This design was run with a modified .lib file in place of the original IHP SG13G2 PDK's. Gate delays, capacitances and power were changed (see the excerpt below), so these are not the results of the original IHP SG13G2. The PDK's .lef, .gds and wire RC files are unchanged.

--- src/rtl/sobel_ctrl_pkg.sv ---
// Shared types and constants for the sobel job sequencer.
package sobel_ctrl_pkg;

  // Sequencer states; encoding is visible on the fsm_state debug output.
  typedef enum logic [2:0] {
    S_IDLE      = 3'd0,
    S_WAIT_IDLE = 3'd1,
    S_START     = 3'd2,
    S_RUN       = 3'd3,
    S_FLUSH     = 3'd4,
    S_REPORT    = 3'd5
  } state_t;

  // Completion status codes carried in done_status.
  localparam logic [1:0] ST_OK      = 2'b00;
  localparam logic [1:0] ST_TIMEOUT = 2'b01;
  localparam logic [1:0] ST_ABORT   = 2'b10;

  // Number of cycles the core is held in reset when a job is killed.
  localparam int FLUSH_CYC = 2;

endpackage

--- src/rtl/sobel_job_fifo.sv ---
// Synchronous job FIFO. A push while full is dropped even if a pop happens
// in the same cycle, so "full" depends only on the registered count.
module sobel_job_fifo #(
  parameter int WIDTH = 36,
  parameter int DEPTH = 4
) (
  input  logic             clk,
  input  logic             rst_n,
  input  logic             push,
  input  logic [WIDTH-1:0] push_data,
  input  logic             pop,
  output logic [WIDTH-1:0] pop_data,
  output logic             full,
  output logic             empty
);

  localparam int AW = $clog2(DEPTH);
  localparam int CW = AW + 1;

  logic [WIDTH-1:0] mem [DEPTH];
  logic [AW-1:0]    wr_ptr;
  logic [AW-1:0]    rd_ptr;
  logic [CW-1:0]    count;
  logic             do_push;
  logic             do_pop;

  assign full     = (count == CW'(DEPTH));
  assign empty    = (count == '0);
  assign do_push  = push && !full;
  assign do_pop   = pop && !empty;
  assign pop_data = mem[rd_ptr];

  // Storage write; contents need no reset because count guards every read.
  always_ff @(posedge clk) begin
    if (do_push) mem[wr_ptr] <= push_data;
  end

  // Pointers and occupancy; pointers wrap naturally since DEPTH is a power of two.
  always_ff @(posedge clk or negedge rst_n) begin
    if (!rst_n) begin
      wr_ptr <= '0;
      rd_ptr <= '0;
      count  <= '0;
    end else begin
      if (do_push) wr_ptr <= wr_ptr + 1'b1;
      if (do_pop)  rd_ptr <= rd_ptr + 1'b1;
      case ({do_push, do_pop})
        2'b10:   count <= count + 1'b1;
        2'b01:   count <= count - 1'b1;
        default: count <= count;
      endcase
    end
  end

endmodule

--- src/rtl/sobel_run_ctrl.sv ---
// Job sequencer for the sobel core: queues jobs, drives the ap_* handshake,
// enforces a run-time watchdog, flushes a hung core and reports each job.
//
// Handshakes: job_valid/job_ready and done_valid/done_ready transfer on a
// clock edge where both are high; a producer holds valid and its payload
// stable until that edge, and valid never waits on ready.
module sobel_run_ctrl
  import sobel_ctrl_pkg::*;
#(
  parameter int ADDR_W  = 18,
  parameter int QDEPTH  = 4,
  parameter int CNT_W   = 20,
  parameter int TIMEOUT = 2**20-1
) (
  input  logic              ap_clk,
  input  logic              ap_rst_n,
  input  logic              job_valid,
  output logic              job_ready,
  input  logic [ADDR_W-1:0] job_in_base,
  input  logic [ADDR_W-1:0] job_out_base,
  input  logic              abort,
  output logic              core_rst,
  output logic              core_ap_start,
  input  logic              core_ap_ready,
  input  logic              core_ap_done,
  input  logic              core_ap_idle,
  output logic [ADDR_W-1:0] core_in_base,
  output logic [ADDR_W-1:0] core_out_base,
  output logic              done_valid,
  input  logic              done_ready,
  output logic [1:0]        done_status,
  output logic [CNT_W-1:0]  done_cycles,
  output logic              busy,
  output logic [15:0]       jobs_ok,
  output logic [2:0]        fsm_state
);

  localparam logic [CNT_W-1:0] TO_LIM  = CNT_W'(TIMEOUT);
  localparam logic [CNT_W-1:0] CNT_MAX = '1;

  state_t              state, state_n;
  logic                pop;
  logic                q_full, q_empty;
  logic [2*ADDR_W-1:0] q_data;
  logic [CNT_W-1:0]    cnt, cnt_n, cnt_inc;
  logic                timeout_hit;
  logic [1:0]          flush_cnt, flush_n;
  logic                rec_load;
  logic [1:0]          rec_status, rec_status_n;
  logic [CNT_W-1:0]    rec_cycles, rec_cycles_n;
  logic                ok_inc;
  logic                ready_en;
  logic                core_rst_q;

  sobel_job_fifo #(
    .WIDTH (2*ADDR_W),
    .DEPTH (QDEPTH)
  ) u_fifo (
    .clk       (ap_clk),
    .rst_n     (ap_rst_n),
    .push      (job_valid && job_ready),
    .push_data ({job_in_base, job_out_base}),
    .pop       (pop),
    .pop_data  (q_data),
    .full      (q_full),
    .empty     (q_empty)
  );

  // The cycle count saturates; the watchdog fires on the cycle it reaches the limit.
  assign cnt_inc     = (cnt == CNT_MAX) ? cnt : cnt + 1'b1;
  assign timeout_hit = (cnt_inc >= TO_LIM);

  // Outputs are decodes of registers only; ready_en keeps job_ready low in reset.
  assign job_ready     = ready_en && !q_full;
  assign core_ap_start = (state == S_START);
  assign done_valid    = (state == S_REPORT);
  assign core_rst      = core_rst_q;
  assign busy          = (state != S_IDLE) || !q_empty;
  assign done_status   = rec_status;
  assign done_cycles   = rec_cycles;
  assign fsm_state     = state;

  // Next-state logic; done beats abort, abort beats the watchdog.
  always_comb begin
    state_n      = state;
    pop          = 1'b0;
    cnt_n        = cnt;
    flush_n      = '0;
    rec_load     = 1'b0;
    rec_status_n = ST_OK;
    rec_cycles_n = cnt_inc;
    ok_inc       = 1'b0;
    case (state)
      S_IDLE: begin
        if (!q_empty) begin
          pop     = 1'b1;
          cnt_n   = '0;
          state_n = core_ap_idle ? S_START : S_WAIT_IDLE;
        end
      end
      S_WAIT_IDLE: begin
        // Time spent waiting is watched but not reported as run cycles.
        cnt_n        = cnt_inc;
        rec_cycles_n = '0;
        if (abort) begin
          state_n      = S_FLUSH;
          rec_load     = 1'b1;
          rec_status_n = ST_ABORT;
        end else if (timeout_hit) begin
          state_n      = S_FLUSH;
          rec_load     = 1'b1;
          rec_status_n = ST_TIMEOUT;
        end else if (core_ap_idle) begin
          state_n = S_START;
          cnt_n   = '0;
        end
      end
      S_START: begin
        cnt_n = cnt_inc;
        if (core_ap_ready && core_ap_done) begin
          state_n  = S_REPORT;
          rec_load = 1'b1;
        end else if (abort) begin
          state_n      = S_FLUSH;
          rec_load     = 1'b1;
          rec_status_n = ST_ABORT;
        end else if (timeout_hit) begin
          state_n      = S_FLUSH;
          rec_load     = 1'b1;
          rec_status_n = ST_TIMEOUT;
        end else if (core_ap_ready) begin
          state_n = S_RUN;
        end
      end
      S_RUN: begin
        cnt_n = cnt_inc;
        if (core_ap_done) begin
          state_n  = S_REPORT;
          rec_load = 1'b1;
        end else if (abort) begin
          state_n      = S_FLUSH;
          rec_load     = 1'b1;
          rec_status_n = ST_ABORT;
        end else if (timeout_hit) begin
          state_n      = S_FLUSH;
          rec_load     = 1'b1;
          rec_status_n = ST_TIMEOUT;
        end
      end
      S_FLUSH: begin
        if (flush_cnt == 2'(FLUSH_CYC - 1)) state_n = S_REPORT;
        else                                flush_n = flush_cnt + 2'd1;
      end
      S_REPORT: begin
        if (done_ready) begin
          state_n = S_IDLE;
          ok_inc  = (rec_status == ST_OK);
        end
      end
      default: state_n = S_IDLE;
    endcase
  end

  // State, counters, completion record and core reset register.
  always_ff @(posedge ap_clk or negedge ap_rst_n) begin
    if (!ap_rst_n) begin
      state      <= S_IDLE;
      cnt        <= '0;
      flush_cnt  <= '0;
      rec_status <= ST_OK;
      rec_cycles <= '0;
      jobs_ok    <= '0;
      ready_en   <= 1'b0;
      core_rst_q <= 1'b1;
    end else begin
      state      <= state_n;
      cnt        <= cnt_n;
      flush_cnt  <= flush_n;
      ready_en   <= 1'b1;
      core_rst_q <= (state_n == S_FLUSH);
      if (rec_load) begin
        rec_status <= rec_status_n;
        rec_cycles <= rec_cycles_n;
      end
      if (ok_inc) jobs_ok <= jobs_ok + 16'd1;
    end
  end

  // Job bases are captured on pop and held until the next pop.
  always_ff @(posedge ap_clk or negedge ap_rst_n) begin
    if (!ap_rst_n) begin
      core_in_base  <= '0;
      core_out_base <= '0;
    end else if (pop) begin
      core_in_base  <= q_data[2*ADDR_W-1:ADDR_W];
      core_out_base <= q_data[ADDR_W-1:0];
    end
  end

endmodule

--- config.mk ---
export PLATFORM = ihp-sg13g2
export DESIGN_NAME = sobel_run_ctrl
export DESIGN_NICKNAME = d
export VERILOG_FILES = /design/src/rtl/sobel_ctrl_pkg.sv /design/src/rtl/sobel_job_fifo.sv /design/src/rtl/sobel_run_ctrl.sv
export SDC_FILE = /design/constraint.sdc
export NUM_CORES = 1
export LEC_CHECK = 0
export ABC_AREA = 1
export BUFFER_PORTS_ARGS = -buffer_cell sg13g2_buf_4
export CORE_ASPECT_RATIO = 1.2
export CORE_MARGIN = 20
export CORE_UTILIZATION = 63
export DETAILED_ROUTE_END_ITERATION = 8
export LIB_FILES = /design/modified/sg13g2_stdcell_typ_1p20V_25C.lib
export PLACE_DENSITY = 0.87
export SETUP_SLACK_MARGIN = 0.15
export SLEW_MARGIN = 5
export SYNTH_ARGS = -nofsm -noshare
export SYNTH_HDL_FRONTEND = slang
export SYNTH_HIERARCHICAL = 1
export SYNTH_SLANG_ARGS = --single-unit
--- constraint.sdc ---
create_clock -name ap_clk -period 7.5 [get_ports ap_clk]
set_clock_uncertainty 0.05 [all_clocks]
set_input_delay 0.75 -clock ap_clk [delete_from_list [all_inputs] [get_ports ap_clk]]
set_output_delay 0.75 -clock ap_clk [all_outputs]
set_load 0.1 [all_outputs]
--- ihp-sg13g2_excerpts/config.mk ---
# Some lines of ihp-sg13g2/config.mk
# A value set with ?= is a default, which the design's own settings replace.
export DONT_USE_CELLS += \
sg13g2_lgcp_1 \
sg13g2_sighold \
sg13g2_slgcp_1 \
sg13g2_dfrbp_2
export MIN_ROUTING_LAYER    ?= Metal2
export MAX_ROUTING_LAYER    ?= Metal5
--- ihp-sg13g2_excerpts/tech.lef ---
# Some lines of ihp-sg13g2/lef/sg13g2_tech.lef
LAYER Metal1
  TYPE ROUTING ;
  DIRECTION HORIZONTAL ;
  PITCH 0.42 ;
  WIDTH 0.16 ;
END Metal1
LAYER Metal2
  TYPE ROUTING ;
  DIRECTION VERTICAL ;
  PITCH 0.48 ;
  WIDTH 0.20 ;
END Metal2
LAYER Metal3
  TYPE ROUTING ;
  DIRECTION HORIZONTAL ;
  PITCH 0.42 ;
  WIDTH 0.20 ;
END Metal3
LAYER Metal4
  TYPE ROUTING ;
  DIRECTION VERTICAL ;
  PITCH 0.48 ;
  WIDTH 0.20 ;
END Metal4
LAYER Metal5
  TYPE ROUTING ;
  DIRECTION HORIZONTAL ;
  PITCH 0.42 ;
  WIDTH 0.20 ;
END Metal5
# Some lines of ihp-sg13g2/lef/sg13g2_stdcell.lef
SITE CoreSite
  CLASS CORE ;
  SIZE 0.48 BY 3.78 ;
END CoreSite
--- ihp-sg13g2_excerpts/setRC.tcl ---
# Some lines of ihp-sg13g2/setRC.tcl
# kohm/um and pF/um, for estimates until the routed wires are extracted.
set_layer_rc -layer Metal2 -resistance 2.53519E-03 -capacitance 1.69121E-04
set_layer_rc -layer Metal3 -resistance 1.54329E-03 -capacitance 1.82832E-04
set_layer_rc -layer Metal4 -resistance 6.31424E-04 -capacitance 1.66454E-04
set_layer_rc -layer Metal5 -resistance 6.84051E-04 -capacitance 8.57431E-05
set_wire_rc -signal -resistance 2.07259E-03 -capacitance 1.73072E-04
set_wire_rc -clock -resistance 2.48603E-03 -capacitance 1.44812E-04
--- ihp-sg13g2_excerpts/modified/cells.lib ---
/* modified .lib: these are not the original PDK's values */
/* Excerpt of the modified library that the flow read. It holds, for a selection of cell families,
   the type with the most total area after synthesis of the first run. It also covers part of the
   worst setup path after layout of the first run. Some of that path's arcs have their delay table,
   with only the index points near the path's slews and loads. Further tables are examples, with
   their first few index points only. Everything else is left out. */
/* /design/modified/sg13g2_stdcell_typ_1p20V_25C.lib (modified) */
library (sg13g2_stdcell_typ_1p20V_25C) {
  delay_model : table_lookup;
  capacitive_load_unit (1,pf);
  leakage_power_unit : "1pW";
  time_unit : "1ns";
  voltage_unit : "1V";
  input_threshold_pct_fall : 50;
  input_threshold_pct_rise : 50;
  nom_voltage : 1.2;
  output_threshold_pct_fall : 50;
  output_threshold_pct_rise : 50;
  slew_lower_threshold_pct_fall : 20;
  slew_lower_threshold_pct_rise : 20;
  slew_upper_threshold_pct_fall : 80;
  slew_upper_threshold_pct_rise : 80;
  power_lut_template (POWER_7x7ds1) {
    variable_1 : input_transition_time;
    variable_2 : total_output_net_capacitance;
  }
  lu_table_template (TIMING_DELAY_7x7ds1) {
    variable_1 : input_net_transition;
    variable_2 : total_output_net_capacitance;
  }
  power_lut_template (passive_POWER_7x1ds1) {
    variable_1 : input_transition_time;
  }
  cell (sg13g2_a21oi_1) {
    area : 9.072;
    cell_leakage_power : 70.9757;
    pin (Y) {
      direction : "output";
      function : "!((A1*A2)+B1)";
      timing () {
        related_pin : "A1";
        timing_sense : negative_unate;
        timing_type : combinational;
        cell_rise (TIMING_DELAY_7x7ds1) {
          index_1 ("0.0186, 0.0966, 0.174");
          index_2 ("0.001, 0.0234, 0.039");
          values ( \
            "0.0530085, 0.201934, 0.303672", \
            "0.082092, 0.238613, 0.340829", \
            "0.0980124, 0.269451, 0.372968" \
          );
        }
      }
    }
    pin (A1) {
      direction : "input";
      capacitance : 0.00253169;
      rise_capacitance : 0.00250817;
      fall_capacitance : 0.00255521;
    }
    pin (A2) {
      direction : "input";
      capacitance : 0.00256157;
      rise_capacitance : 0.00260049;
      fall_capacitance : 0.00252265;
    }
    pin (B1) {
      direction : "input";
      capacitance : 0.00241776;
      rise_capacitance : 0.00247699;
      fall_capacitance : 0.00235854;
    }
  }
  cell (sg13g2_and2_1) {
    area : 9.072;
    cell_leakage_power : 154.123;
    pin (X) {
      direction : "output";
      function : "(A*B)";
      timing () {
        related_pin : "A";
        timing_sense : positive_unate;
        timing_type : combinational;
        cell_rise (TIMING_DELAY_7x7ds1) {
          index_1 ("0.0186, 0.0966");
          index_2 ("0.001, 0.0234");
          values ( \
            "0.0636456, 0.129679", \
            "0.0945477, 0.161515" \
          );
        }
      }
    }
    pin (A) {
      direction : "input";
      capacitance : 0.00193235;
      rise_capacitance : 0.00193372;
      fall_capacitance : 0.00193096;
    }
    pin (B) {
      direction : "input";
      capacitance : 0.00192745;
      rise_capacitance : 0.00196802;
      fall_capacitance : 0.00188688;
    }
  }
  cell (sg13g2_buf_1) {
    area : 7.2576;
    pin (X) {
      direction : "output";
      function : "A";
      timing () {
        related_pin : "A";
        timing_sense : positive_unate;
        timing_type : combinational;
        cell_rise (TIMING_DELAY_7x7ds1) {
          index_1 ("0.0186, 0.0966, 0.174");
          index_2 ("0.001, 0.0234, 0.039, 0.0648");
          values ( \
            "0.0482099, 0.111856, 0.154124, 0.223894", \
            "0.0804851, 0.144751, 0.187089, 0.256749", \
            "0.100674, 0.165656, 0.207913, 0.277691" \
          );
        }
      }
    }
    pin (A) {
      direction : "input";
      capacitance : 0.00210495;
      rise_capacitance : 0.00213224;
      fall_capacitance : 0.00207767;
    }
  }
  cell (sg13g2_buf_8) {
    area : 23.5872;
    cell_leakage_power : 789.667;
    pin (X) {
      direction : "output";
      function : "A";
    }
    pin (A) {
      direction : "input";
      capacitance : 0.00796618;
      rise_capacitance : 0.00809923;
      fall_capacitance : 0.00783313;
    }
  }
  cell (sg13g2_dfrbpq_1) {
    area : 48.9888;
    cell_leakage_power : 321.625;
    pin (Q) {
      direction : "output";
      function : "IQ";
      timing () {
        related_pin : "CLK";
        timing_sense : non_unate;
        timing_type : rising_edge;
        cell_rise (TIMING_DELAY_7x7ds1) {
          index_1 ("0.0186, 0.0966, 0.174");
          index_2 ("0.001, 0.0234");
          values ( \
            "0.19539, 0.276945", \
            "0.242354, 0.324627", \
            "0.27444, 0.356563" \
          );
        }
      }
    }
    pin (CLK) {
      direction : "input";
      capacitance : 0.00293586;
      rise_capacitance : 0.00314751;
      fall_capacitance : 0.00268893;
      internal_power () {
        rise_power (passive_POWER_7x1ds1) {
          index_1 ("0.0186, 0.0966, 0.174");
          values ( \
            "0.00950025, 0.00916803, 0.00919073" \
          );
        }
      }
    }
    pin (D) {
      direction : "input";
      capacitance : 0.0015048;
      rise_capacitance : 0.0014941;
      fall_capacitance : 0.0015155;
    }
    pin (RESET_B) {
      direction : "input";
      capacitance : 0.00539186;
      rise_capacitance : 0.00540239;
      fall_capacitance : 0.00538308;
    }
    ff (IQ,IQN) {
      clear : "RESET_B'";
      clocked_on : "CLK";
      next_state : "D";
    }
  }
  cell (sg13g2_inv_1) {
    area : 5.4432;
    cell_leakage_power : 40.9521;
    pin (Y) {
      direction : "output";
      function : "!(A)";
      timing () {
        related_pin : "A";
        timing_sense : negative_unate;
        timing_type : combinational;
        cell_rise (TIMING_DELAY_7x7ds1) {
          index_1 ("0.0186, 0.0966");
          index_2 ("0.001, 0.0234");
          values ( \
            "0.0220042, 0.0908397", \
            "0.0426217, 0.136296" \
          );
        }
      }
    }
    pin (A) {
      direction : "input";
      capacitance : 0.00226529;
      rise_capacitance : 0.00230617;
      fall_capacitance : 0.00222441;
    }
  }
  cell (sg13g2_mux2_1) {
    area : 18.144;
    cell_leakage_power : 150.267;
    pin (X) {
      direction : "output";
      function : "(!S*A0)+(S*A1)";
      timing () {
        related_pin : "A0";
        timing_sense : positive_unate;
        timing_type : combinational;
        cell_rise (TIMING_DELAY_7x7ds1) {
          index_1 ("0.0186, 0.0966");
          index_2 ("0.001, 0.0234, 0.039");
          values ( \
            "0.126753, 0.240055, 0.311273", \
            "0.18373, 0.297566, 0.368939" \
          );
        }
      }
    }
    pin (A0) {
      direction : "input";
      capacitance : 0.00300299;
      rise_capacitance : 0.00304885;
      fall_capacitance : 0.00295713;
    }
    pin (A1) {
      direction : "input";
      capacitance : 0.00311538;
      rise_capacitance : 0.00316105;
      fall_capacitance : 0.00306971;
    }
    pin (S) {
      direction : "input";
      capacitance : 0.00545433;
      rise_capacitance : 0.00550432;
      fall_capacitance : 0.00540435;
    }
  }
  cell (sg13g2_nand2_1) {
    area : 7.2576;
    cell_leakage_power : 60.9342;
    pin (Y) {
      direction : "output";
      function : "!(A*B)";
      timing () {
        related_pin : "A";
        timing_sense : negative_unate;
        timing_type : combinational;
        cell_rise (TIMING_DELAY_7x7ds1) {
          index_1 ("0.0186, 0.0966");
          index_2 ("0.001, 0.0234");
          values ( \
            "0.0281703, 0.107707", \
            "0.0541949, 0.160596" \
          );
        }
      }
      internal_power () {
        related_pin : "B";
        rise_power (POWER_7x7ds1) {
          index_1 ("0.0186, 0.0966");
          index_2 ("0.001, 0.0234");
          values ( \
            "0.0017647, 0.00189817", \
            "0.00162669, 0.00177502" \
          );
        }
      }
    }
    pin (A) {
      direction : "input";
      capacitance : 0.00317452;
      rise_capacitance : 0.0032204;
      fall_capacitance : 0.00312864;
    }
    pin (B) {
      direction : "input";
      capacitance : 0.00327593;
      rise_capacitance : 0.00340563;
      fall_capacitance : 0.00314622;
    }
  }
  cell (sg13g2_nor2_1) {
    area : 7.2576;
    cell_leakage_power : 52.2418;
    pin (Y) {
      direction : "output";
      function : "!(A+B)";
      timing () {
        related_pin : "A";
        timing_sense : negative_unate;
        timing_type : combinational;
        cell_rise (TIMING_DELAY_7x7ds1) {
          index_1 ("0.0186, 0.0966");
          index_2 ("0.001, 0.0234");
          values ( \
            "0.0524349, 0.216146", \
            "0.0820133, 0.25505" \
          );
        }
      }
    }
    pin (A) {
      direction : "input";
      capacitance : 0.00218929;
      rise_capacitance : 0.00216877;
      fall_capacitance : 0.00220981;
    }
    pin (B) {
      direction : "input";
      capacitance : 0.00210172;
      rise_capacitance : 0.00215479;
      fall_capacitance : 0.00204864;
    }
  }
  cell (sg13g2_o21ai_1) {
    area : 9.072;
    cell_leakage_power : 97.5128;
    pin (Y) {
      direction : "output";
      function : "!((A1+A2)*B1)";
      timing () {
        related_pin : "A2";
        timing_sense : negative_unate;
        timing_type : combinational;
        cell_fall (TIMING_DELAY_7x7ds1) {
          index_1 ("0.0966, 0.174");
          index_2 ("0.001, 0.0234");
          values ( \
            "0.0575604, 0.155242", \
            "0.0692496, 0.18184" \
          );
        }
      }
      internal_power () {
        related_pin : "B1";
        rise_power (POWER_7x7ds1) {
          index_1 ("0.0186, 0.0966, 0.174");
          index_2 ("0.001, 0.0234, 0.039");
          values ( \
            "0.00205411, 0.00267701, 0.00266777", \
            "0.00186809, 0.00239073, 0.002438", \
            "0.00204793, 0.00221528, 0.00238067" \
          );
        }
      }
    }
    pin (A1) {
      direction : "input";
      capacitance : 0.00276467;
      rise_capacitance : 0.00284063;
      fall_capacitance : 0.00268871;
    }
    pin (A2) {
      direction : "input";
      capacitance : 0.00273929;
      rise_capacitance : 0.00289258;
      fall_capacitance : 0.002586;
    }
    pin (B1) {
      direction : "input";
      capacitance : 0.0026319;
      rise_capacitance : 0.00270569;
      fall_capacitance : 0.0025581;
    }
  }
  cell (sg13g2_or2_1) {
    area : 9.072;
    cell_leakage_power : 68.937;
    pin (X) {
      direction : "output";
      function : "(A+B)";
      timing () {
        related_pin : "A";
        timing_sense : positive_unate;
        timing_type : combinational;
        cell_rise (TIMING_DELAY_7x7ds1) {
          index_1 ("0.0186, 0.0966, 0.174");
          index_2 ("0.001, 0.0234");
          values ( \
            "0.0512937, 0.11133", \
            "0.0851127, 0.145625", \
            "0.106922, 0.168226" \
          );
        }
      }
    }
    pin (A) {
      direction : "input";
      capacitance : 0.00224656;
      rise_capacitance : 0.00223796;
      fall_capacitance : 0.00225515;
    }
    pin (B) {
      direction : "input";
      capacitance : 0.00209038;
      rise_capacitance : 0.00213755;
      fall_capacitance : 0.0020432;
    }
  }
  cell (sg13g2_tiehi) {
    area : 7.2576;
    cell_leakage_power : 66.776;
    pin (L_HI) {
      direction : "output";
      function : "1";
    }
  }
  cell (sg13g2_xnor2_1) {
    area : 14.5152;
    cell_leakage_power : 175.29;
    pin (Y) {
      direction : "output";
      function : "!(A^B)";
      timing () {
        related_pin : "A";
        timing_sense : non_unate;
        timing_type : combinational;
        cell_rise (TIMING_DELAY_7x7ds1) {
          index_1 ("0.0186, 0.0966, 0.174");
          index_2 ("0.001, 0.0234");
          values ( \
            "0.0772425, 0.264709", \
            "0.116352, 0.310388", \
            "0.140647, 0.349841" \
          );
        }
      }
    }
    pin (A) {
      direction : "input";
      capacitance : 0.00511583;
      rise_capacitance : 0.00514603;
      fall_capacitance : 0.00508563;
    }
    pin (B) {
      direction : "input";
      capacitance : 0.00463036;
      rise_capacitance : 0.00464975;
      fall_capacitance : 0.00461098;
    }
  }
}
Results with the modified .lib:
---- Yosys cells after proc, flatten, opt, wreduce, memory -nomap -nowiden ----
Memory sizes are Yosys's and may differ from the RTL's. A register that Yosys moved wholly into a read port is not among the register bits.
Cells that the tools add are included.
operators by class
  add/sub/neg operators ................... 7
  order comparisons ....................... 1
  eq/ne operators ......................... 12
  multiplexer cells ....................... 41
  reductions and logical operators ........ 17
operators with widths
  cell                     count
  $mux W20                 6
  $pmux W20 S3             1
  $mux W3                  13
  $add A20 B1 Y20 const B  1
  $eq A20 B20 Y1 const B   1
  $ge A20 B20 Y1 const B   1
  $pmux W3 S6              1
  $add A16 B1 Y16 const B  1
  $eq A3 B3 Y1 const B     4
  $mux W2                  6
  $mux W1                  11
  $add A2 B1 Y2 const B    3
  $eq A3 B2 Y1 const B     2
  $logic_not A3 Y1         2
  $pmux W2 S3              1
  $pmux W3 S2              1
  $reduce_bool A3 Y1       2
  $logic_and A1 B1 Y1      5
  $eq A2 B1 Y1 const B     2
  $add A3 B1 Y3 const B    1
  $eq A3 B1 Y1 const B     1
  $logic_not A1 Y1         3
  $pmux W1 S3              1
  $sub A3 B1 Y3 const B    1
  other kinds (7)          7
storage, ports and cells
  register bits ........................... 72
  memory bits (writable) .................. 144
  memories kept ........................... 1
memory list
  name        depth  bits a word  read ports  clocked after memory_dff  wr ports  RTL line              RTL
  u_fifo.mem  4      36           1           1                         1         sobel_job_fifo.sv:20  logic [WIDTH-1:0] mem [DEPTH];

---- Longest topological paths before layout ----
Gate-level depths: netlist of the first run.
  depth after elaboration ................. 8
  gate-level depth with buffers ........... 20
  mapped depth without buffers ............ 19

---- By module ----
Netlist of the first run, hierarchy kept.
by module, submodules not included
  module          instances  cells each  area an instance (um^2)  seq. area each (um^2)
  sobel_job_fifo  1          755         12908.1                  7397.3
  sobel_run_ctrl  1          556         9232.7                   4947.9

---- Least setup slack after synthesis of the first run ----
Ideal clock, no wire load.
  path type ............................... reg-to-reg
  start point ............................. register state[0], in the netlist fsm_state[0]
  end point ............................... register jobs_ok[15]
  arrival time ............................ 4293 ps
  data required time ...................... 7257 ps
  setup slack ............................. 2964 ps
  stages on the path, launching flop included .. 20
  path buffers ............................ 0
  cells stage by stage .................... dfrbpq_1 inv_1 nor3_1 inv_1 nor2_1 and2_1 nand2_1 nor2b_1 nand2_1 nor2b_1 nand2_1 nor2b_1 nand2_1 nor2b_1 nand2_1 nor2b_1 nand2_1 nor2b_1 nand3_1 xnor2_1
between the ends
  cells in the longest elaborated chain, start to end .. 2
ends and longest elaborated chain
  element                   RTL line               RTL
  start: declaration        sobel_run_ctrl.sv:41   state_t state, state_n;
  start signal: assignment  sobel_run_ctrl.sv:176  state <= state_n;
  $eq A3 B3 Y1              --
  via done_valid            sobel_run_ctrl.sv:29   output logic done_valid,
  $mux W1                   sobel_run_ctrl.sv:93   case (state)
  end signal: assignment    sobel_run_ctrl.sv:185  if (ok_inc) jobs_ok <= jobs_ok + 16'd1;
  end: declaration          sobel_run_ctrl.sv:34   output logic [15:0] jobs_ok,
The timed path passes the listed nets, and every way through them passes these cells.
A chain may end at the register's enable or synchronous reset.

---- Final worst setup path of the first run ----
  start point ............................. register cnt[0]
  end point ............................... register rec_cycles[10], in the netlist done_cycles[10]
between the ends
  cells in the longest elaborated chain, start to end .. 7
ends and longest elaborated chain
  element                                                   RTL line                                                             RTL
  start: declaration                                        sobel_run_ctrl.sv:45                                                 logic [CNT_W-1:0] cnt, cnt_n, cnt_inc;
  start signal: assignment                                  sobel_run_ctrl.sv:177                                                cnt <= cnt_n;
  $add A20 B1 Y20 / $eq A20 B20 Y1 (equally long branches)  sobel_run_ctrl.sv:70                                                 assign cnt_inc = (cnt == CNT_MAX) ? cnt : cnt + 1'b1;
  $mux W20 *                                                sobel_run_ctrl.sv:70
  $ge A20 B20 Y1                                            sobel_run_ctrl.sv:71                                                 assign timeout_hit = (cnt_inc >= TO_LIM);
  $mux W1                                                   sobel_run_ctrl.sv:109, sobel_run_ctrl.sv:127, sobel_run_ctrl.sv:144
  $mux W1                                                   sobel_run_ctrl.sv:105                                                if (abort) begin
  $mux W1, on equally long branches                         sobel_run_ctrl.sv:137, sobel_run_ctrl.sv:120
  $pmux W1 S3                                               sobel_run_ctrl.sv:93
  end signal: assignment                                    sobel_run_ctrl.sv:183                                                rec_cycles <= rec_cycles_n;
  end: declaration                                          sobel_run_ctrl.sv:50                                                 logic [CNT_W-1:0] rec_cycles, rec_cycles_n;
Every way passes the cells marked *; elsewhere a longest branch is shown, timed or not.

---- Use of the excerpt's cells after synthesis of the first run ----
cells by type
  library cell                   count  area (um^2)
  dfrbpq_1                       252    12345.2
  o21ai_1                        236    2141.0
  nand2_1                        239    1734.6
  a21oi_1                        103    934.4
  buf_8                          35     825.6
  inv_1                          126    685.8
  mux2_1                         36     653.2
  nor2_1                         64     464.5
  buf_1                          42     304.8
  xnor2_1                        20     290.3
  and2_1                         5      45.4
  tiehi                          2      14.5
  or2_1                          1      9.1
  types not in the excerpt (15)  150    1692.5
  total                          1311   22140.8

---- Worst setup path after layout of the first run, arc by arc ----
Extracted parasitics: loads include the wires, and delays are computed at the effective capacitance, not at the whole load.
start of the path
  path type ............................... reg-to-reg
  launch clock arrival .................... 0.2714 ns
arcs
  library cell  timing arc  edges       input wire delay (ns)  input slew (ns)  fanout  output load (pF)  cell delay (ns)
  dfrbpq_1      CLK->Q      rise->rise  0.0000                 0.0229           4       0.0222            0.2750
  nand2_2       A->Y        rise->fall  0.0003                 0.1213           4       0.0211            0.1351
  nor3_2        C->Y        fall->rise  0.0002                 0.1087           5       0.0213            0.2093
  nand4_1       A->Y        rise->fall  0.0003                 0.2129           4       0.0236            0.3956
  nor3_2        C->Y        fall->rise  0.0004                 0.3660           3       0.0128            0.2227
  nand4_1       A->Y        rise->fall  0.0001                 0.1952           4       0.0189            0.3345
  nor3_2        C->Y        fall->rise  0.0001                 0.3118           4       0.0190            0.2561
  nand3_1       A->Y        rise->fall  0.0003                 0.2303           4       0.0195            0.3004
  nor3_2        C->Y        fall->rise  0.0003                 0.2624           3       0.0137            0.2061
  nand3_1       A->Y        rise->fall  0.0001                 0.1843           8       0.0260            0.3372
  buf_1         A->X        fall->fall  0.0003                 0.3009           7       0.0264            0.1897
  nand2_1       A->Y        fall->rise  0.0001                 0.0881           3       0.0108            0.0968
  nand2_1       B->Y        rise->fall  0.0001                 0.0793           1       0.0036            0.0821
  nor2_1        A->Y        fall->rise  0.0000                 0.0553           1       0.0096            0.1309
  nand2_2       A->Y        rise->fall  0.0001                 0.1231           4       0.0162            0.1185
  nor2_2        B->Y        fall->rise  0.0002                 0.0914           4       0.0169            0.1343
  o21ai_1       A2->Y       rise->fall  0.0002                 0.1295           2       0.0110            0.1089
  nand3_1       B->Y        fall->rise  0.0001                 0.0783           5       0.0186            0.1365
  buf_1         A->X        rise->rise  0.0000                 0.1235           6       0.0234            0.1518
  buf_1         A->X        rise->rise  0.0005                 0.0991           8       0.0297            0.1625
  o21ai_1       A2->Y       rise->fall  0.0001                 0.1233           1       0.0037            0.0741
at the end point
  arrival time ............................ 4.3335 ns
  data required time ...................... 7.5750 ns
  setup slack ............................. 3.2415 ns

Results with the modified .lib:
==> impl_metrics.tcl, run 1 <==
set metrics [dict create \
    clock_path_buffers 3 \
    drive_gt1_share_pct 12.5 \
    wl_per_cell_um 24.0 \
    io_pins 126 \
    initial_core_util_pct 64.7 \
    hold_class "register to register" \
    critPathMaxFanout 8 \
    drv_slew 0 \
    drv_cap 0 \
    core.rowCount 53 \
    leakage_nw 671 \
    fin_nets 1711 \
    cp_common_cell "nor3_2" \
    stdcell_area_um2 26400 \
    metal2Wirelength_mm 22.1 \
    routed_via_density 5.93 \
    syn-cell-area_um2 22100 \
    first_pass_iters 5 \
    core_um2 34200 \
    ys_seq_area_share_pct 55.8 \
    synthToLayoutAreaGrowth_pct 19.0 \
    finalWirelength_mm 39.9 \
    ys_ff_latch 252 \
    overflow 0 \
    ant_nets 0 \
    dp.final_hpwl_mm 30.9 \
    start_kind "register" \
    grt_pass1_vias 9853 \
    fin_crit_sh_pct 56.8 \
    drtIter0Drc 694 \
    synth_area_per_cell_um2 16.9 \
    irDropWorstVdd_uv 2310 \
    cts_buffers 41 \
    critPathTopFamily "simple AND/OR/NAND/NOR gates" \
    n_tap_cell 0 \
    synth_compound_area_share_pct 16.7 \
    endpoint_kind "register" \
    worst_slack_ns 3.24 \
    rsz0062_at_grt "false" \
    fmax_mhz 235 \
    cts.sinks 252 \
    place_area_um2 24600 \
    ys_warn_count 4 \
    synthCells 1311 \
    path_buf_inv 3 \
    htree_levels 3 \
    critPathKind "register to register" \
    yosys.area_share.xor_xnor_pct 1.77 \
    hold_ws_ns 0.281 \
    grt_pass1_wl_mm 64.3 \
    cpPeakStageDelay_ns 0.40 \
    ys_types 28 \
    insertedDiodeCount 0 \
    synth_ff_type "dfrbpq_1" \
    grtUsageTotal_pct 10.2 \
    finalSetupTns_ns 0 \
    synthMuxAreaShare_pct 2.95 \
    dr_total_vias 9875 \
    routabilityCongestion 0.523 \
    grt_antenna_before_repair 0 \
    cp_slowest_cell "nand4_1" \
    min_period_ns 4.26 \
    cp_data_required_time_ns 7.58 \
    finalPower_mw 5.78 \
    synth_comb_area_leader "compound AO/OA/AOI/OAI gates" \
    die_area_um2 51800 \
    cts_resized 0 \
    clkTransAtPathRegs_ns 0.03 \
    n_fill_cell 1438 \
    drv_fanout 0 \
    multiInputGateArea_um2 7780 \
    io_buffers 125 \
    grt_max_degree 9 \
    crit_chain "nand2_2 -> nor3_2 -> nand4_1 -> nor3_2 -> nand4_1 -> nor3_2 -> nand3_1 -> nor3_2 -> nand3_1 -> buf_1 -> nand2_1 -> nand2_1 -> nor2_1 -> nand2_2 -> nor2_2 -> o21ai_1 -> nand3_1 -> buf_1 -> buf_1 -> o21ai_1" \
    cts_tree "built" \
    cts_setup_buffers 0 \
    synth-simple-area-share_pct 13.7 \
    die_h_um 245 \
    holdBufCountCts 0 \
    metal3_length_mm 16.1 \
    drcViolationCount 0 \
    die_x_um 211 \
    status "finished clean" \
    worst_pin_slew_ns 0.462 \
    cts_root_buf "buf_8" \
    power_density_nw_per_um2 219 \
    pre_cts_ws_ns 3.43 \
    clock_latency_ns 0.28 \
    setup_viol 0 \
    regArea_um2 12300 \
    wl_metal4_mm 1.68 \
    arrival_ns 4.33 \
    hold_viol 0 \
    slew_headroom_pct 81.6 \
]
-- cell families after synthesis --
group / Yosys count
other: 2
flip-flops: 252
AND/OR/NAND/NOR: 383
XOR/XNOR: 27
buffers and inverters: 214
multiplexers: 36
AO/OA/AOI/OAI: 397
-- metrics by stage --
step	cells	util, %
floorplan	1454	-
global placement	1624	72.0
detailed placement	1624	72.0
CTS	1666	77.0
global route	1666	77.0
finish	1666	77.0
-- synth_stat cells, types with 2 or more instances --
cell | count | share of area, %
nand4_1 | 2 | 0.098
nand2b_1 | 5 | 0.20
tiehi | 2 | 0.066
nor2_1 | 64 | 2.1
a21oi_1 | 103 | 4.2
buf_2 | 4 | 0.16
nor3_2 | 5 | 0.37
buf_8 | 35 | 3.7
nand2_1 | 239 | 7.8
xnor2_1 | 20 | 1.3
nor2_2 | 3 | 0.15
nor2b_1 | 9 | 0.37
inv_1 | 126 | 3.1
buf_1 | 42 | 1.4
nand2_2 | 31 | 1.5
buf_4 | 3 | 0.20
buf_16 | 2 | 0.41
a22oi_1 | 57 | 2.8
nand3_1 | 15 | 0.61
and2_1 | 5 | 0.20
o21ai_1 | 236 | 9.7
nor3_1 | 4 | 0.16
xor2_1 | 7 | 0.46
dfrbpq_1 | 252 | 56
mux2_1 | 36 | 3.0
inv_2 | 2 | 0.066
-- worst register-to-register path, stage by stage, from the launching register on --
cell,delay (ns)
dfrbpq_1,0.27
nand2_2,0.14
nor3_2,0.21
nand4_1,0.40
nor3_2,0.22
nand4_1,0.33
nor3_2,0.26
nand3_1,0.30
nor3_2,0.21
nand3_1,0.34
buf_1,0.19
nand2_1,0.10
nand2_1,0.08
nor2_1,0.13
nand2_2,0.12
nor2_2,0.13
o21ai_1,0.11
nand3_1,0.14
buf_1,0.15
buf_1,0.16
o21ai_1,0.07
-- power breakdown --
group	internal, mW	switching [mW]
Clock	0.887	0.374
Sequential	2.27	0.222
Combinational	0.726	1.30
Total	3.88	1.90
-- path summary, 6_finish.rpt --
check                      slack, ns    startpoint  depth (start not counted)         endpoint
min in group asynchronous       0.65      ap_rst_n                          1   done_cycles[2]
min reg2reg                     0.28  flush_cnt[0]                          1     flush_cnt[0]
max reg2reg                     3.24        cnt[0]                         20  done_cycles[10]
min                             0.28  flush_cnt[0]                          1     flush_cnt[0]
max                             3.24        cnt[0]                         20  done_cycles[10]
max in group asynchronous       5.68      ap_rst_n                          5  core_in_base[4]
-- registers in the layout, summed over array words and instances, names as in the netlist --
| name | count |
|---|---|
| u_fifo/wr_ptr | 2 |
| ready_en | 1 |
| fsm_state | 3 |
| u_fifo/mem | 144 |
| done_cycles | 20 |
| core_rst | 1 |
| u_fifo/rd_ptr | 2 |
| done_status | 2 |
| flush_cnt | 2 |
| u_fifo/count | 3 |
| cnt | 20 |
| core_out_base | 18 |
| core_in_base | 18 |
| jobs_ok | 16 |
-- final cells by class --
| cell class | instances | area share [%] |
|---|---|---|
| clock buffers | 42 | 6.49 |
| repair buffers | 256 | 10.5 |
| multi-input cells | 843 | 29.5 |
| inverters | 128 | 2.66 |
| tie cells | 145 | 3.99 |
| flip-flops and latches | 252 | 46.8 |
-- per-layer routing --
layer   vias up  global-route usage [%]  part of all wire (%)
Metal3      298                    14.5                    40
Metal5        -                       0                     0
Metal2     4466                    27.8                    55
Metal4        0                   0.202                   4.2
Metal1     5111                       -                     -
-- cell usage in the layout (no fill, tap or decap), types with 4 or more instances in the layout --
cell	n
a21oi_1	103
a22oi_1	57
and2_1	5
buf_1	131
buf_16	33
buf_4	125
buf_8	9
dfrbpq_1	252
inv_1	126
mux2_1	36
nand2_1	239
nand2_2	31
nand2b_1	5
nand3_1	15
nor2_1	64
nor2b_1	9
nor3_1	4
nor3_2	5
o21ai_1	236
tiehi	145
xnor2_1	20
xor2_1	7
(Power assumes the default switching activity.)
==> run 2, diff against run 1 <==
--- a/config.mk
+++ b/config.mk
@@ -9,10 +9,10 @@
 export BUFFER_PORTS_ARGS = -buffer_cell sg13g2_buf_4
 export CORE_ASPECT_RATIO = 1.2
 export CORE_MARGIN = 20
-export CORE_UTILIZATION = 63
+export CORE_UTILIZATION = 53
 export DETAILED_ROUTE_END_ITERATION = 8
 export LIB_FILES = /design/modified/sg13g2_stdcell_typ_1p20V_25C.lib
-export PLACE_DENSITY = 0.87
+export PLACE_DENSITY = 0.78
 export SETUP_SLACK_MARGIN = 0.15
 export SLEW_MARGIN = 5
 export SYNTH_ARGS = -nofsm -noshare
==> constraint.sdc (replaced) <==
create_clock -name ap_clk -period 3.6 [get_ports ap_clk]
set_clock_uncertainty 0.05 [all_clocks]
set_input_delay 0.36 -clock ap_clk [delete_from_list [all_inputs] [get_ports ap_clk]]
set_output_delay 0.36 -clock ap_clk [all_outputs]
set_load 0.1 [all_outputs]
Results with the modified .lib:
==> impl_metrics.tcl, run 2 (synthesized netlist as in run 1, its figures left out) <==
set metrics [dict create \
    place_area_um2 24700 \
    grtUsageTotal_pct 8.74 \
    n_tap_cell 0 \
    regArea_um2 12400 \
    die_h_um 264 \
    setup_viol 0 \
    routed_via_density 5.84 \
    irDropWorstVdd_uv 6030 \
    rsz0062_at_grt "false" \
    top_register "u_fifo/mem" \
    drive_gt1_share_pct 13.9 \
    die_area_um2 59800 \
    arrival_ns 3.48 \
    drcViolationCount 0 \
    dp.final_hpwl_mm 30.7 \
    overflow 0 \
    drv_slew 0 \
    stdcell_area_um2 26700 \
    finalPower_mw 12.1 \
    r2r_slack_ns 0.16 \
    endpoint_kind "register" \
    dr_total_vias 9925 \
    cts_tree "built" \
    fmax_mhz 291 \
    final_cells 1699 \
    n_fill_cell 1984 \
    fin_crit_sh_pct 95.5 \
    power_density_nw_per_um2 453 \
    finalWirelength_mm 40.4 \
    metal2Wirelength_mm 21.9 \
    io_buffers 125 \
    ant_nets 0 \
    layout_commonest_cell "dfrbpq_1" \
    core.rowCount 58 \
    initial_core_util_pct 54.2 \
    wl_metal4_mm 1.85 \
    slew_headroom_pct 73.6 \
    drv_fanout 0 \
    status "finished clean" \
    placedCellCount 1626 \
    multiInputGateArea_um2 7810 \
    clkTransAtPathRegs_ns 0.03 \
    grt_pass1_vias 9838 \
    insertedDiodeCount 0 \
    first_pass_iters 4 \
    drtIter0Drc 589 \
    critPathMaxFanout 7 \
    cts_root_buf "buf_8" \
    clock_path_buffers 3 \
    synthToLayoutAreaGrowth_pct 20.5 \
    grt_antenna_before_repair 0 \
    htree_levels 3 \
    grt_pass1_wl_mm 62.9 \
    die_x_um 227 \
    worst_pin_slew_ns 0.661 \
    min_period_ns 3.44 \
    routabilityCongestion 0.512 \
    hold_class "primary input to register" \
    drv_cap 0 \
    io_pins 126 \
    grt_max_degree 9 \
    critPathKind "register to register" \
    clock_latency_ns 0.27 \
    metal3_length_mm 16.6 \
    leakage_nw 1120 \
    wl_per_cell_um 23.8 \
    cts_buffers 41 \
    largest_reg_flops 144 \
    finalSetupTns_ns 0 \
    layout_common_cells "248 x dfrbpq_1, 238 x nand2_1, 236 x o21ai_1" \
    core_um2 40800 \
    cts.sinks 252 \
    fin_nets 1744 \
    cp_data_required_time_ns 3.64 \
    hold_viol 0 \
    start_kind "register" \
]
## run 2: path summary, 6_finish.rpt
| kind | cells past startpoint | end | from |
|---|---|---|---|
| setup / recovery | 22 | cnt[6] | cnt[0] |
| hold / removal | 3 | fsm_state[1] | core_ap_idle |
| setup reg to reg | 22 | cnt[6] | cnt[0] |
| hold reg to reg | 1 | flush_cnt[0] | flush_cnt[0] |
| max in group asynchronous | 5 | jobs_ok[10] | ap_rst_n |
| min in group asynchronous | 2 | fsm_state[2] | ap_rst_n |
## run 2: final cells by class
cell class / instances / share of cell area [%]
multi-input combinational: 843 / 29.3
clock buffer: 42 / 6.41
inverter: 128 / 2.64
sequential: 252 / 46.3
timing repair buffer: 289 / 11.4
tie: 145 / 3.94
## run 2: power by group
group | total (mW) | switching (mW) | internal [mW]
Combinational | 4.25 | 2.71 | 1.55
Clock | 2.65 | 0.799 | 1.85
Sequential | 5.19 | 0.457 | 4.73
Total | 12.1 | 3.96 | 8.13
## run 2: critical path, stage by stage (launching register included)
cell	delay, ns
dfrbpq_2	0.26
nand2_2	0.10
nor3_2	0.21
nand4_1	0.15
buf_2	0.11
nor3_2	0.16
nand4_1	0.17
buf_2	0.11
nor3_2	0.18
nand3_1	0.22
nor3_2	0.18
nand3_1	0.15
buf_1	0.10
buf_2	0.10
o21ai_1	0.05
nand2_1	0.10
nor2_2	0.11
nand2_2	0.11
nor3_2	0.13
buf_2	0.15
buf_2	0.14
o21ai_1	0.06
a22oi_1	0.13
## run 2: per-layer routing
| metal | global-route usage [%] | vias up | part of all wire (%) |
|---|---|---|---|
| Metal5 | 0 | - | 0.035 |
| Metal4 | 0.177 | 2 | 4.6 |
| Metal3 | 13.2 | 319 | 41 |
| Metal2 | 22.6 | 4438 | 54 |
| Metal1 | - | 5166 | - |
## run 2: timing repair
item	CTS	global route
gates resized for setup	0	13
endpoints found under the setup margin	1	45
hold buffers	0	0
setup buffers	2	29
pin swaps	2	17
## run 2: metrics by stage
step | hold WS [ns] | setup WS (ns) | util (%)
floorplan | 0.247 | 0.164 | -
global placement | 0.265 | 0.344 | 60.5
detailed placement | 0.266 | 0.157 | 60.5
CTS | 0.209 | 0.195 | 64.7
global route | 0.226 | 0.0418 | 65.3
finish | 0.250 | 0.162 | 65.3
